File: config.mk
export PLATFORM = asap7
export DESIGN_NAME = alu_result_stage
export DESIGN_NICKNAME = d
export VERILOG_FILES = /design/src/rtl/alu_pkg.sv /design/src/rtl/result_fifo.sv /design/src/rtl/alu_result_stage.sv
export SDC_FILE = /design/constraint.sdc
export NUM_CORES = 1
export LEC_CHECK = 0
export ABC_AREA = 0
export BUFFER_PORTS_ARGS = -buffer_cell BUFx4_ASAP7_75t_R
export CAP_MARGIN = 20
export CORE_UTILIZATION = 53
export CORNER = BC
export CTS_CLUSTER_DIAMETER = 20
export CTS_CLUSTER_SIZE = 40
export DETAILED_ROUTE_END_ITERATION = 10
export PLACE_DENSITY = 0.93
export SYNTH_ARGS = -nofsm -noshare
export SYNTH_HDL_FRONTEND = slang
export SYNTH_SLANG_ARGS = --single-unit
File: constraint.sdc
# times in ps, capacitances in fF
create_clock -name clk -period 214 [get_ports clk]
set_clock_uncertainty 5 [all_clocks]
set_input_delay 32.1 -clock clk [delete_from_list [all_inputs] [get_ports clk]]
set_output_delay 32.1 -clock clk [all_outputs]
set_load 2 [all_outputs]
File: src/rtl/alu_pkg.sv
// alu_pkg: shared widths, result-select encodings and helpers for the ALU datapath.
package alu_pkg;
    localparam int ALU_N = 16;
    localparam logic [3:0] SEL_ADD   = 4'b0001;
    localparam logic [3:0] SEL_MULT  = 4'b0010;
    localparam logic [3:0] SEL_DIV   = 4'b0100;
    localparam logic [3:0] SEL_LOGIC = 4'b1000;
    // Output FIFO entry layout: {carry, zero, data}
    typedef struct packed {
        logic             carry;
        logic             zero;
        logic [ALU_N-1:0] data;
    } entry_t;
    function automatic logic is_onehot(input logic [3:0] s);
        return (s != 4'd0) && ((s & (s - 4'd1)) == 4'd0);
    endfunction
endpackage

File: src/rtl/result_fifo.sv
// result_fifo: small registered FIFO; head reads as zero when empty, no fall-through or bypass.
module result_fifo #(
    parameter int W     = 18,
    parameter int DEPTH = 2
) (
    input  logic         clk,
    input  logic         rst_n,
    input  logic         push,
    input  logic         pop,
    input  logic [W-1:0] din,
    output logic         not_full,
    output logic         not_empty,
    output logic [W-1:0] dout
);
    localparam int AW = $clog2(DEPTH);
    localparam logic [AW:0] CAP = (AW+1)'(DEPTH);
    logic [W-1:0]  mem_q [DEPTH];
    logic [W-1:0]  mem_d [DEPTH];
    logic [AW-1:0] wr_q, wr_d, rd_q, rd_d;
    logic [AW:0]   cnt_q, cnt_d;
    logic          do_push, do_pop;
    always_comb begin
        not_full  = cnt_q < CAP;
        not_empty = cnt_q != '0;
        do_push   = push & not_full;
        do_pop    = pop & not_empty;
        mem_d     = mem_q;
        if (do_push) mem_d[wr_q] = din;
        wr_d  = do_push ? wr_q + 1'b1 : wr_q;
        rd_d  = do_pop ? rd_q + 1'b1 : rd_q;
        cnt_d = cnt_q + (AW+1)'(do_push) - (AW+1)'(do_pop);
        dout  = not_empty ? mem_q[rd_q] : '0;
    end
    // Storage needs no reset: the head is masked by the count.
    always_ff @(posedge clk) mem_q <= mem_d;
    always_ff @(posedge clk or negedge rst_n) begin
        if (!rst_n) begin
            wr_q  <= '0;
            rd_q  <= '0;
            cnt_q <= '0;
        end else begin
            wr_q  <= wr_d;
            rd_q  <= rd_d;
            cnt_q <= cnt_d;
        end
    end
endmodule

File: src/rtl/alu_result_stage.sv
// alu_result_stage: selects the functional-unit result, updates the accumulator and
// queues {carry, zero, data} for a valid/ready consumer.
module alu_result_stage
    import alu_pkg::*;
#(
    parameter int N     = ALU_N,
    parameter int DEPTH = 2
) (
    input  logic         clk,
    input  logic         rst_n,
    input  logic         in_valid,
    output logic         in_ready,
    input  logic [3:0]   res_s,
    input  logic [N-1:0] r0,
    input  logic [N-1:0] r1,
    input  logic [N-1:0] r2,
    input  logic [N-1:0] r3,
    input  logic         carry_in,
    input  logic         acc_we,
    input  logic         acc_clr,
    output logic [N-1:0] acc_val,
    output logic         out_valid,
    input  logic         out_ready,
    output logic [N-1:0] out_data,
    output logic         out_zero,
    output logic         out_carry,
    output logic         sel_err,
    output logic [7:0]   txn_cnt
);
    logic [N-1:0] sel, acc_q, acc_d;
    logic [N+1:0] head;
    logic         accept, push, sel_err_q, sel_err_d;
    logic [7:0]   txn_cnt_q, txn_cnt_d;
    always_comb begin
        sel = ({N{res_s[3]}} & r3) | ({N{res_s[2]}} & r2) | ({N{res_s[1]}} & r1) | ({N{res_s[0]}} & r0);
        accept    = in_valid & in_ready;
        push      = accept & is_onehot(res_s);
        sel_err_d = sel_err_q | (accept & ~is_onehot(res_s));
        txn_cnt_d = txn_cnt_q + 8'(push);
        acc_d     = acc_clr ? '0 : (push & acc_we) ? sel : acc_q;
    end
    result_fifo #(.W(N + 2), .DEPTH(DEPTH)) u_fifo (
        .clk       (clk),
        .rst_n     (rst_n),
        .push      (push),
        .pop       (out_ready),
        .din       ({carry_in & res_s[0], sel == '0, sel}),
        .not_full  (in_ready),
        .not_empty (out_valid),
        .dout      (head)
    );
    always_ff @(posedge clk or negedge rst_n) begin
        if (!rst_n) begin
            acc_q     <= '0;
            sel_err_q <= 1'b0;
            txn_cnt_q <= '0;
        end else begin
            acc_q     <= acc_d;
            sel_err_q <= sel_err_d;
            txn_cnt_q <= txn_cnt_d;
        end
    end
    assign acc_val   = acc_q;
    assign sel_err   = sel_err_q;
    assign txn_cnt   = txn_cnt_q;
    assign out_data  = head[N-1:0];
    assign out_zero  = head[N];
    assign out_carry = head[N+1];
endmodule

==> results of run 1 <==
[cells in the mapped netlist (all sizes together)]
cell and n:
DFFASRHQN 29, NAND2 56, OAI21 1, INV 65, AND3 1, AO21 5
OA21 38, OR2 7, AO221 10, OR4 8, DFFHQN 36, AO22 22
TIEHI 1, OAI22 16, OR3 4, OR5 4, AO211 3, AOI21 1
NOR3 1, BUF 25, OA211 18, XNOR2 11, AND2 3
[critical path: stages, from the launching register on]
cell and delay (ps):
DFFASRHQNx1 45, BUFx6f 18, BUFx12f 16, NAND2x1 6, OA211x2 27, BUFx6f 13
[registers in the layout, summed over array words and instances, names as in the netlist]
name / cells
acc_val: 16
u_fifo.mem_q: 36
sel_err: 1
u_fifo.wr_q: 1
u_fifo.rd_q: 1
u_fifo.cnt_q: 2
txn_cnt: 8
[path summary, 6_finish.rpt]
check / from / to / slack (ps) / cells after the start
min in group asynchronous: rst_n / txn_cnt[1] / 5 / 3
worst max register to register: u_fifo.cnt_q[1] / acc_val[7] / 20 / 6
worst max-delay path: u_fifo.rd_q / out_data[0] / 0.2 / 5
max in group asynchronous: rst_n / acc_val[13] / 155 / 4
worst min register to register: acc_val[10] / acc_val[10] / 34 / 1
worst min-delay path: out_ready / u_fifo.cnt_q[1] / 4 / 3
[layout make-up]
type | count | area [um2]
tie cells | 29 | 1.27
repair buffers | 150 | 16.4
inverters | 65 | 2.84
well taps | 70 | 2.04
fillers | 348 | 21.5
multi-input cells | 211 | 23.9
flip-flops and latches | 65 | 21.5
clock buffers | 15 | 1.78
clock inverters | 1 | 0.0729
[report_power, final]
group	internal, W	switching (W)
Combinational	0.000596	0.000397
Sequential	0.000660	0.000134
Clock	0.000200	0.000167
[per-layer routing]
layer	routed length (um)	GRT usage [%]	up-vias
M1	-	-	1538
M7	0	0	-
M2	383	23.2	2178
M3	641	23.9	394
M5	47	3.15	0
M6	0	0	0
M4	216	5.79	58
[cell families (layout without fill, tap and decap cells)]
family | Yosys count | count (layout) | share of synthesized area (%)
AOI/OAI and AO/OA | 114 | 114 | 27.9
other | 1 | 29 | 0.0870
DFF | 65 | 65 | 42.8
buffers and inverters | 90 | 231 | 10.4
and+or+nand+nor | 84 | 86 | 15.3
xor gates and xnor gates | 11 | 11 | 3.54
[metrics by stage]
| stage | hold WS (ps) | area [um2] | setup slack (ps) | total power, W |
|---|---|---|---|---|
| after floorplan | 10.2 | 51.5 | 15.6 | 0.00140 |
| after global placement | 33.9 | 65.2 | 5.97 | 0.00163 |
| after detailed placement | 34.1 | 65.2 | 3.32 | 0.00164 |
| after CTS | 4.03 | 68.8 | -1.35 | 0.00207 |
| after global routing | 2.45 | 69.8 | -2.74 | 0.00221 |
| final | 3.74 | 69.8 | 0.231 | 0.00215 |
[repair_timing]
item                                    in CTS  in global routing
cloned                                       5                  0
hold buffers                                 3                  0
setup buffers                                7                  0
resized for setup                            8                 39
hold endpoints to repair                    29                  0
endpoints found under the setup margin      19                 18
pin swaps                                    1                 19
==> metrics.txt, run 1 <==
detailed placement HPWL 957 um; first-pass GRT wire length 1.98 mm; Root Driver BUFx2; Remaining DRCs 0; final hold viol count 0; post-synth top area share 21.9%; antenna cells 0; Std-Cell Rows 35; crit end category primary output; Max VDD drop 11.7 mV; setup tns final 0 ps; TritonCTS clock tree built; # IOs 120; Post-Syn Area 50.3 um2; Placer Congestion 0.597; post-synth cell types 29; Pwr Density 30,900 mW/mm2; Tot GR Track Use 11.5%; Worst Path Required 177 ps; LEAKAGE 41.2 nW; Congestion Overflow GR 0; RSZ-0062 raised after global routing true; initial DRC count 66; Post-Syn Area per Cell 0.138 um2; sequential fraction of the synthesis area 42.8%; die area 138 um2; period utilisation layout 99.9%; yosys warns 1; initial core utilization 55.0%; post-synthesis cell count 365; fmax 4.68 GHz; largest net degree at the start of global routing 22; most common cell after layout, fill and taps aside BUFx4; post-layout min period 214 ps; post-layout instance count excluding filler cells 606; number of clock sinks 65; Final Util 76.4%; FF+latch count, synth 65; DRT antenna net count 0; Layout area overhead 38.9%; DR WL/cell 2.13 um; Bufs on Longest Clock Path 2; Die H 11.7 um; vias in the first global route 3,940; max_slew headroom 84.6%; fin nets 606; IO Port Bufs 119; Hold Crit Class primary input to flip-flop; Placed Instances 575; Core Region 91.3 um2; status finished clean; Worst EP arrival 177 ps; Least-Margin Pin Slew 49.3 ps; Routed WL 1.29 mm; worst skew pair latency 48 ps; crit path kind flip-flop to primary output; Die Width 11.7 um; H-tree lvl count 3; Startpoint Class flip-flop; Worst-path clk slew 23 ps; Pre-Repair DR Iteration Count 4; DR vias 4,168; CTS Buf Count 9; Slew Limit Fails 0; share of layout cells above drive strength 1 46.8%; Setup Viol. Count Final 0; max cap viols 0; Synth area leader DFFASRHQNx1; Vias/cell 6.88; Worst Path Max Fanout 8; top cells by area, synth DFFASRHQNx1, DFFHQNx1, NAND2x1, OA21x2, AO22x1; most frequent cells in the layout BUFx4, INVx1, NAND2x1
Note: power is estimated with default switching activity, not from simulation.
==> run 2: changes to the inputs <==
--- a/config.mk
+++ b/config.mk
@@ -13,6 +13,7 @@
 export CTS_CLUSTER_DIAMETER = 20
 export CTS_CLUSTER_SIZE = 40
 export DETAILED_ROUTE_END_ITERATION = 10
+export GPL_TIMING_DRIVEN = 0
 export PLACE_DENSITY = 0.93
 export SYNTH_ARGS = -nofsm -noshare
 export SYNTH_HDL_FRONTEND = slang
==> run 2 against run 1 <==
Net effect: the run now ends with negative setup slack unresolved; flip-flop and latch count did not move; non-clock buffer count grew 3; clock power shrank 11%; routed wire length up 2.6%; maximum frequency down 0.80%; die area unchanged; sequential power about the same; worst setup slack got worse by 1.7 ps; cell area fell by 0.65%; final cell count increased by 0.17%.
==> metrics.txt, run 2 (synthesized netlist as in run 1, its figures left out) <==
Power Internal 0.00139 W; Pre-Repair DR Iteration Count 3; Worst EP arrival 178 ps; Placed Instances 580; Bufs on Longest Clock Path 2; Biggest register u_fifo.mem_q; post-layout min period 215 ps; fin area 69.4 um2; CTS Buf Count 9; Pwr Density 30,400 mW/mm2; DR WL/cell 2.18 um; crit end category primary output; initial core utilization 55.0%; die area 138 um2; Std-Cell Rows 35; most frequent cells in the layout BUFx4, INVx1, NAND2x1; Switching Power 0.000716 W; max cap viols 0; DRT antenna net count 0; final hold viol count 0; Routed WL 1.32 mm; Critical Path End out_data[15]; worst skew pair latency 49 ps; RSZ-0062 raised after global routing true; share of layout cells above drive strength 1 46.9%; Vias/cell 6.81; Max VDD drop 11.5 mV; total power 0.00211 W; # IOs 120; largest net degree at the start of global routing 25; Root Driver BUFx2; violated checks negative setup slack; antenna cells 0; R2R Setup Slk 4 ps; LEAKAGE 40.6 nW; sw frac 34.0%; Reg2Reg Capture Point acc_val[9]; Post-DP Area 65.5 um2; Least-Margin Pin Slew 83.8 ps; Reg2Reg Depth 7; fin nets 607; Core Region 91.3 um2; Comb power frac 46.9%; Worst Path Max Fanout 6; Hold Crit Class primary input to flip-flop; Crit Reg-Reg Startpoint u_fifo.cnt_q[1]; Worst Path Required 177 ps; worst hold slack 6.12 ps; Congestion Overflow GR 0; Die Width 11.7 um; H-tree lvl count 3; clock group share of total power 15.4%; IO Port Bufs 117; max reg flops 36; TritonCTS clock tree built; period utilisation layout 101%; crit path kind flip-flop to primary output; Layout area overhead 38.0%; Remaining DRCs 0; Setup WS post-layout -1.49 ps; detailed placement HPWL 997 um; first-pass GRT wire length 2.05 mm; Startpoint Class flip-flop; Setup Viol. Count Final 11; status finished, violations left; post-layout instance count excluding filler cells 607; # fillers 408; max_slew headroom 73.8%; register share of total power 37.7%; crit path launch u_fifo.rd_q; most common cell after layout, fill and taps aside BUFx4; Slew Limit Fails 0; Die H 11.7 um; fmax 4.64 GHz; number of clock sinks 65; Placer Congestion 0.613; Setup WS pre-CTS -17.8 ps; initial DRC count 76; DR vias 4,134; Worst-path clk slew 26 ps; vias in the first global route 4,095; Tot GR Track Use 12.0%
run 2: cell count changes in the layout (fill, tap and decap cells not counted), moves of 2 or more:
cell / previous run / this run
BUFx2: 15 / 22
BUFx3: 16 / 12
BUFx6f: 24 / 21
BUFx12: 2 / 0
BUFx4: 101 / 99
INVx3: 1 / 3
INVx5: 0 / 2
NAND2x2: 4 / 2
run 2: timing repair:
| action | in CTS | in global routing |
|---|---|---|
| pin swaps | 3 | 14 |
| hold endpoints to repair | 29 | 1 |
| setup buffers | 5 | 0 |
| setup endpoints to repair | 18 | 18 |
| hold buffers | 4 | 1 |
| resized for setup | 35 | 18 |
| cloned | 1 | 0 |
run 2: worst min path at each step:
stage | startpoint | to | slack [ps] | cells past startpoint
floorplan | rst_n | acc_val[0] | 10 | 0
global placement | acc_val[3] | acc_val[3] | 34 | 1
detailed placement | acc_val[9] | acc_val[9] | 34 | 1
CTS | out_ready | u_fifo.cnt_q[1] | 0.8 | 3
global route | in_valid | sel_err | 4 | 3
finish | in_valid | sel_err | 6 | 3
run 2: power groups by stage:
stage          registers [W]  logic, W  clock network (W)
3_3_place_gp        0.000804  0.000837                  0
5_1_grt             0.000803   0.00102           0.000336
2_1_floorplan       0.000794  0.000604                  0
6_report            0.000794  0.000989           0.000325
3_5_place_dp        0.000807  0.000850                  0
4_1_cts             0.000790  0.000948           0.000321
run 2: stage by stage:
| step | setup TNS [ps] | util [%] |
|---|---|---|
| final | -8.92 | 75.9 |
| after global routing | -87.3 | 75.9 |
| after CTS | -1.74 | 75.3 |
| after detailed placement | -322 | 71.7 |
| after global placement | -234 | 71.7 |
| after floorplan | 0 | - |
run 2: area by class of cell:
type / instances / area [um2] / area share (%)
clock buffer: 10 / 1.09 / 1.58
buffer: 25 / 2.89 / 4.16
tap: 70 / 2.04 / 2.94
inverter: 65 / 2.84 / 4.10
tie: 29 / 1.27 / 1.83
sequential: 65 / 21.5 / 31.0
multi-input combinational: 209 / 23.6 / 34.0
clock inverter: 6 / 0.481 / 0.694
timing repair buffer: 128 / 13.6 / 19.7
run 2: critical path, cell delays in order, from the launching register on:
cell and delay, ps:
DFFASRHQNx1 46, BUFx6f 18, BUFx12f 15, NAND2x1 6, OA211x2 29, BUFx6f 14
run 2: layer usage:
| metal | part of all wire, % | GRT usage (%) | vias to the layer above | wire length, um |
|---|---|---|---|---|
| M2 | 30 | 23.9 | 2142 | 402 |
| M7 | 0 | 0 | - | 0 |
| M1 | - | - | 1539 | - |
| M6 | 0.15 | 0 | 0 | 2 |
| M5 | 3.8 | 3.45 | 2 | 50 |
| M3 | 50 | 25.5 | 393 | 660 |
| M4 | 16 | 5.67 | 58 | 207 |
==> run 3: changes to the inputs <==
--- a/config.mk
+++ b/config.mk
@@ -15,6 +15,7 @@
 export DETAILED_ROUTE_END_ITERATION = 10
 export GPL_TIMING_DRIVEN = 0
 export PLACE_DENSITY = 0.93
+export SETUP_SLACK_MARGIN = 30.0
 export SYNTH_ARGS = -nofsm -noshare
 export SYNTH_HDL_FRONTEND = slang
 export SYNTH_SLANG_ARGS = --single-unit
==> run 3 against run 2 <==
Net effect: the run now ends clean; sequential share of layout area is 1.9 points lower; die area stayed put; combinational power is 11% higher; register-to-register slack better by 17 ps; clock power is 5% higher; first-iteration DRC count is 11% higher; flip-flop and latch count stayed put; non-clock buffer count is 16 higher; maximum frequency is 0.77% higher; clock-buffer cell count is 3 higher; largest power group unchanged; highest routed layer is now M5.
==> metrics.txt, run 3 (synthesized netlist as in run 1, its figures left out) <==
Vias/cell 6.90; Tot GR Track Use 11.9%; IO Port Bufs 117; antenna cells 0; DR WL/cell 2.26 um; # IOs 120; Max VDD drop 12.2 mV; WHS Path Cells 3; RSZ-0062 raised after global routing true; Die H 11.7 um; initial DRC count 84; post-layout instance count excluding filler cells 623; Setup WS post-layout 0.150 ps; Layout area overhead 46.9%; Setup WS pre-CTS -11.4 ps; Routed WL 1.41 mm; multi-input combinational cell area 24.3 um2; CTS Buf Count 9; H-tree lvl count 3; crit path cell chain BUFx6f -> BUFx12f -> BUFx12f -> OA211x2 -> BUFx6f; Remaining DRCs 0; fin nets 623; initial core utilization 55.0%; most frequent cells in the layout BUFx4, INVx1, NAND2x1; final hold viol count 0; post-layout min period 214 ps; Root Driver BUFx2; CP peak stage delay 45 ps; die area 138 um2; Startpoint Class flip-flop; Pwr Density 30,500 mW/mm2; Comb power frac 49.0%; worst skew pair latency 46 ps; Slew Limit Fails 0; clock group share of total power 15.2%; Worst EP arrival 177 ps; Placer Congestion 0.608; Congestion Overflow GR 0; Worst Path Max Fanout 6; crit end category primary output; Placed Instances 580; period utilisation layout 99.9%; DR vias 4,299; first-pass GRT wire length 2.04 mm; Switching Power 0.000747 W; sw frac 33.2%; Reg2Reg Depth 8; CP max stage cell DFFASRHQNx1; fmax 4.68 GHz; Hold Crit Class primary input to flip-flop; fin area 73.8 um2; max_slew headroom 85.6%; total power 0.00225 W; Bufs on Longest Clock Path 2; max reg flops 36; Die Width 11.7 um; register share of total power 35.8%; Setup Viol. Count Final 0; # fillers 341; Core Region 91.3 um2; Pre-Repair DR Iteration Count 4; most common cell after layout, fill and taps aside BUFx4; crit path kind flip-flop to primary output; number of clock sinks 65; FF+latch area 21.5 um2; Worst-path clk slew 23 ps; Biggest register u_fifo.mem_q; max cap viols 0; Std-Cell Rows 35; largest net degree at the start of global routing 23; share of layout cells above drive strength 1 50.6%; Post-DP Area 66.1 um2; DRT antenna net count 0; vias in the first global route 4,087; Power Internal 0.00150 W; detailed placement HPWL 978 um; Least-Margin Pin Slew 46.0 ps; TritonCTS clock tree built; status finished clean; LEAKAGE 47.9 nW; Worst Path Required 177 ps
run 3: cell types whose count changed in the layout (fill, tap and decap cells not counted), moves of 2 or more:
cell,before,now
BUFx6f,21,35
BUFx3,12,17
BUFx8,0,2
BUFx12f,3,11
INVx5,2,0
NAND2x1,54,42
NAND2x2,2,14
BUFx4,99,96
BUFx2,22,15
BUFx12,0,2
run 3: layer usage:
layer / vias to the layer above / global-route usage (%) / wire [um]
M1: 1570 / - / -
M2: 2273 / 24.7 / 429
M3: 400 / 25.0 / 720
M4: 56 / 4.62 / 207
M5: 0 / 3.69 / 49
M6: 0 / 0 / 0
M7: - / 0 / 0
run 3: area by class of cell:
type                            instances  share of cell area [%]
Timing Repair Buffer                  144                    21.5
Clock inverter                          3                   0.316
Clock buffer                           13                    1.99
Multi-Input combinational cell        209                    32.9
Tie cell                               29                    1.72
Sequential cell                        65                    29.1
Buffer                                 25                    5.83
Inverter                               65                    3.85
Tap cell                               70                    2.76
run 3: power groups by stage:
stage               registers [W]  clock network, W  logic (W)
floorplan                0.000794                 0   0.000612
global placement         0.000803                 0   0.000845
detailed placement       0.000806                 0   0.000854
CTS                      0.000791          0.000338    0.00103
global route             0.000815          0.000351    0.00114
finish                   0.000806          0.000341    0.00110
run 3: stage by stage:
step | utilization, % | hold WS [ps] | setup TNS [ps]
2_1_floorplan | - | 10.2 | 0
3_3_place_gp | 72.4 | 33.8 | -99.7
3_5_place_dp | 72.4 | 33.5 | -112
4_1_cts | 78.2 | 4.17 | 0
5_1_grt | 80.8 | 2.73 | -34.3
6_report | 80.8 | 5.12 | 0
run 3: repair_timing:
item	in CTS	in global routing
hold endpoints to repair	29	0
setup endpoints to repair	70	40
setup buffers	15	5
gates cloned	2	2
gates resized for setup	64	35
hold buffers	3	0
pin swaps	25	24
run 3: path summary, 6_finish.rpt:
kind,startpoint,end,slack [ps]
min in group asynchronous,rst_n,txn_cnt[0],9
worst max-delay path,u_fifo.rd_q,out_data[5],0.2
worst min-delay path,out_ready,u_fifo.cnt_q[1],5
max in group asynchronous,rst_n,acc_val[2],154
worst min register to register,acc_val[10],acc_val[10],34
worst max register to register,u_fifo.cnt_q[1],u_fifo.mem_q[13],21
run 3: critical path: cells and delay by family, from the launching register on:
family / cells / cell delay, ps
compound gates: 1 / 23
flops: 1 / 45
buf+inv: 4 / 61
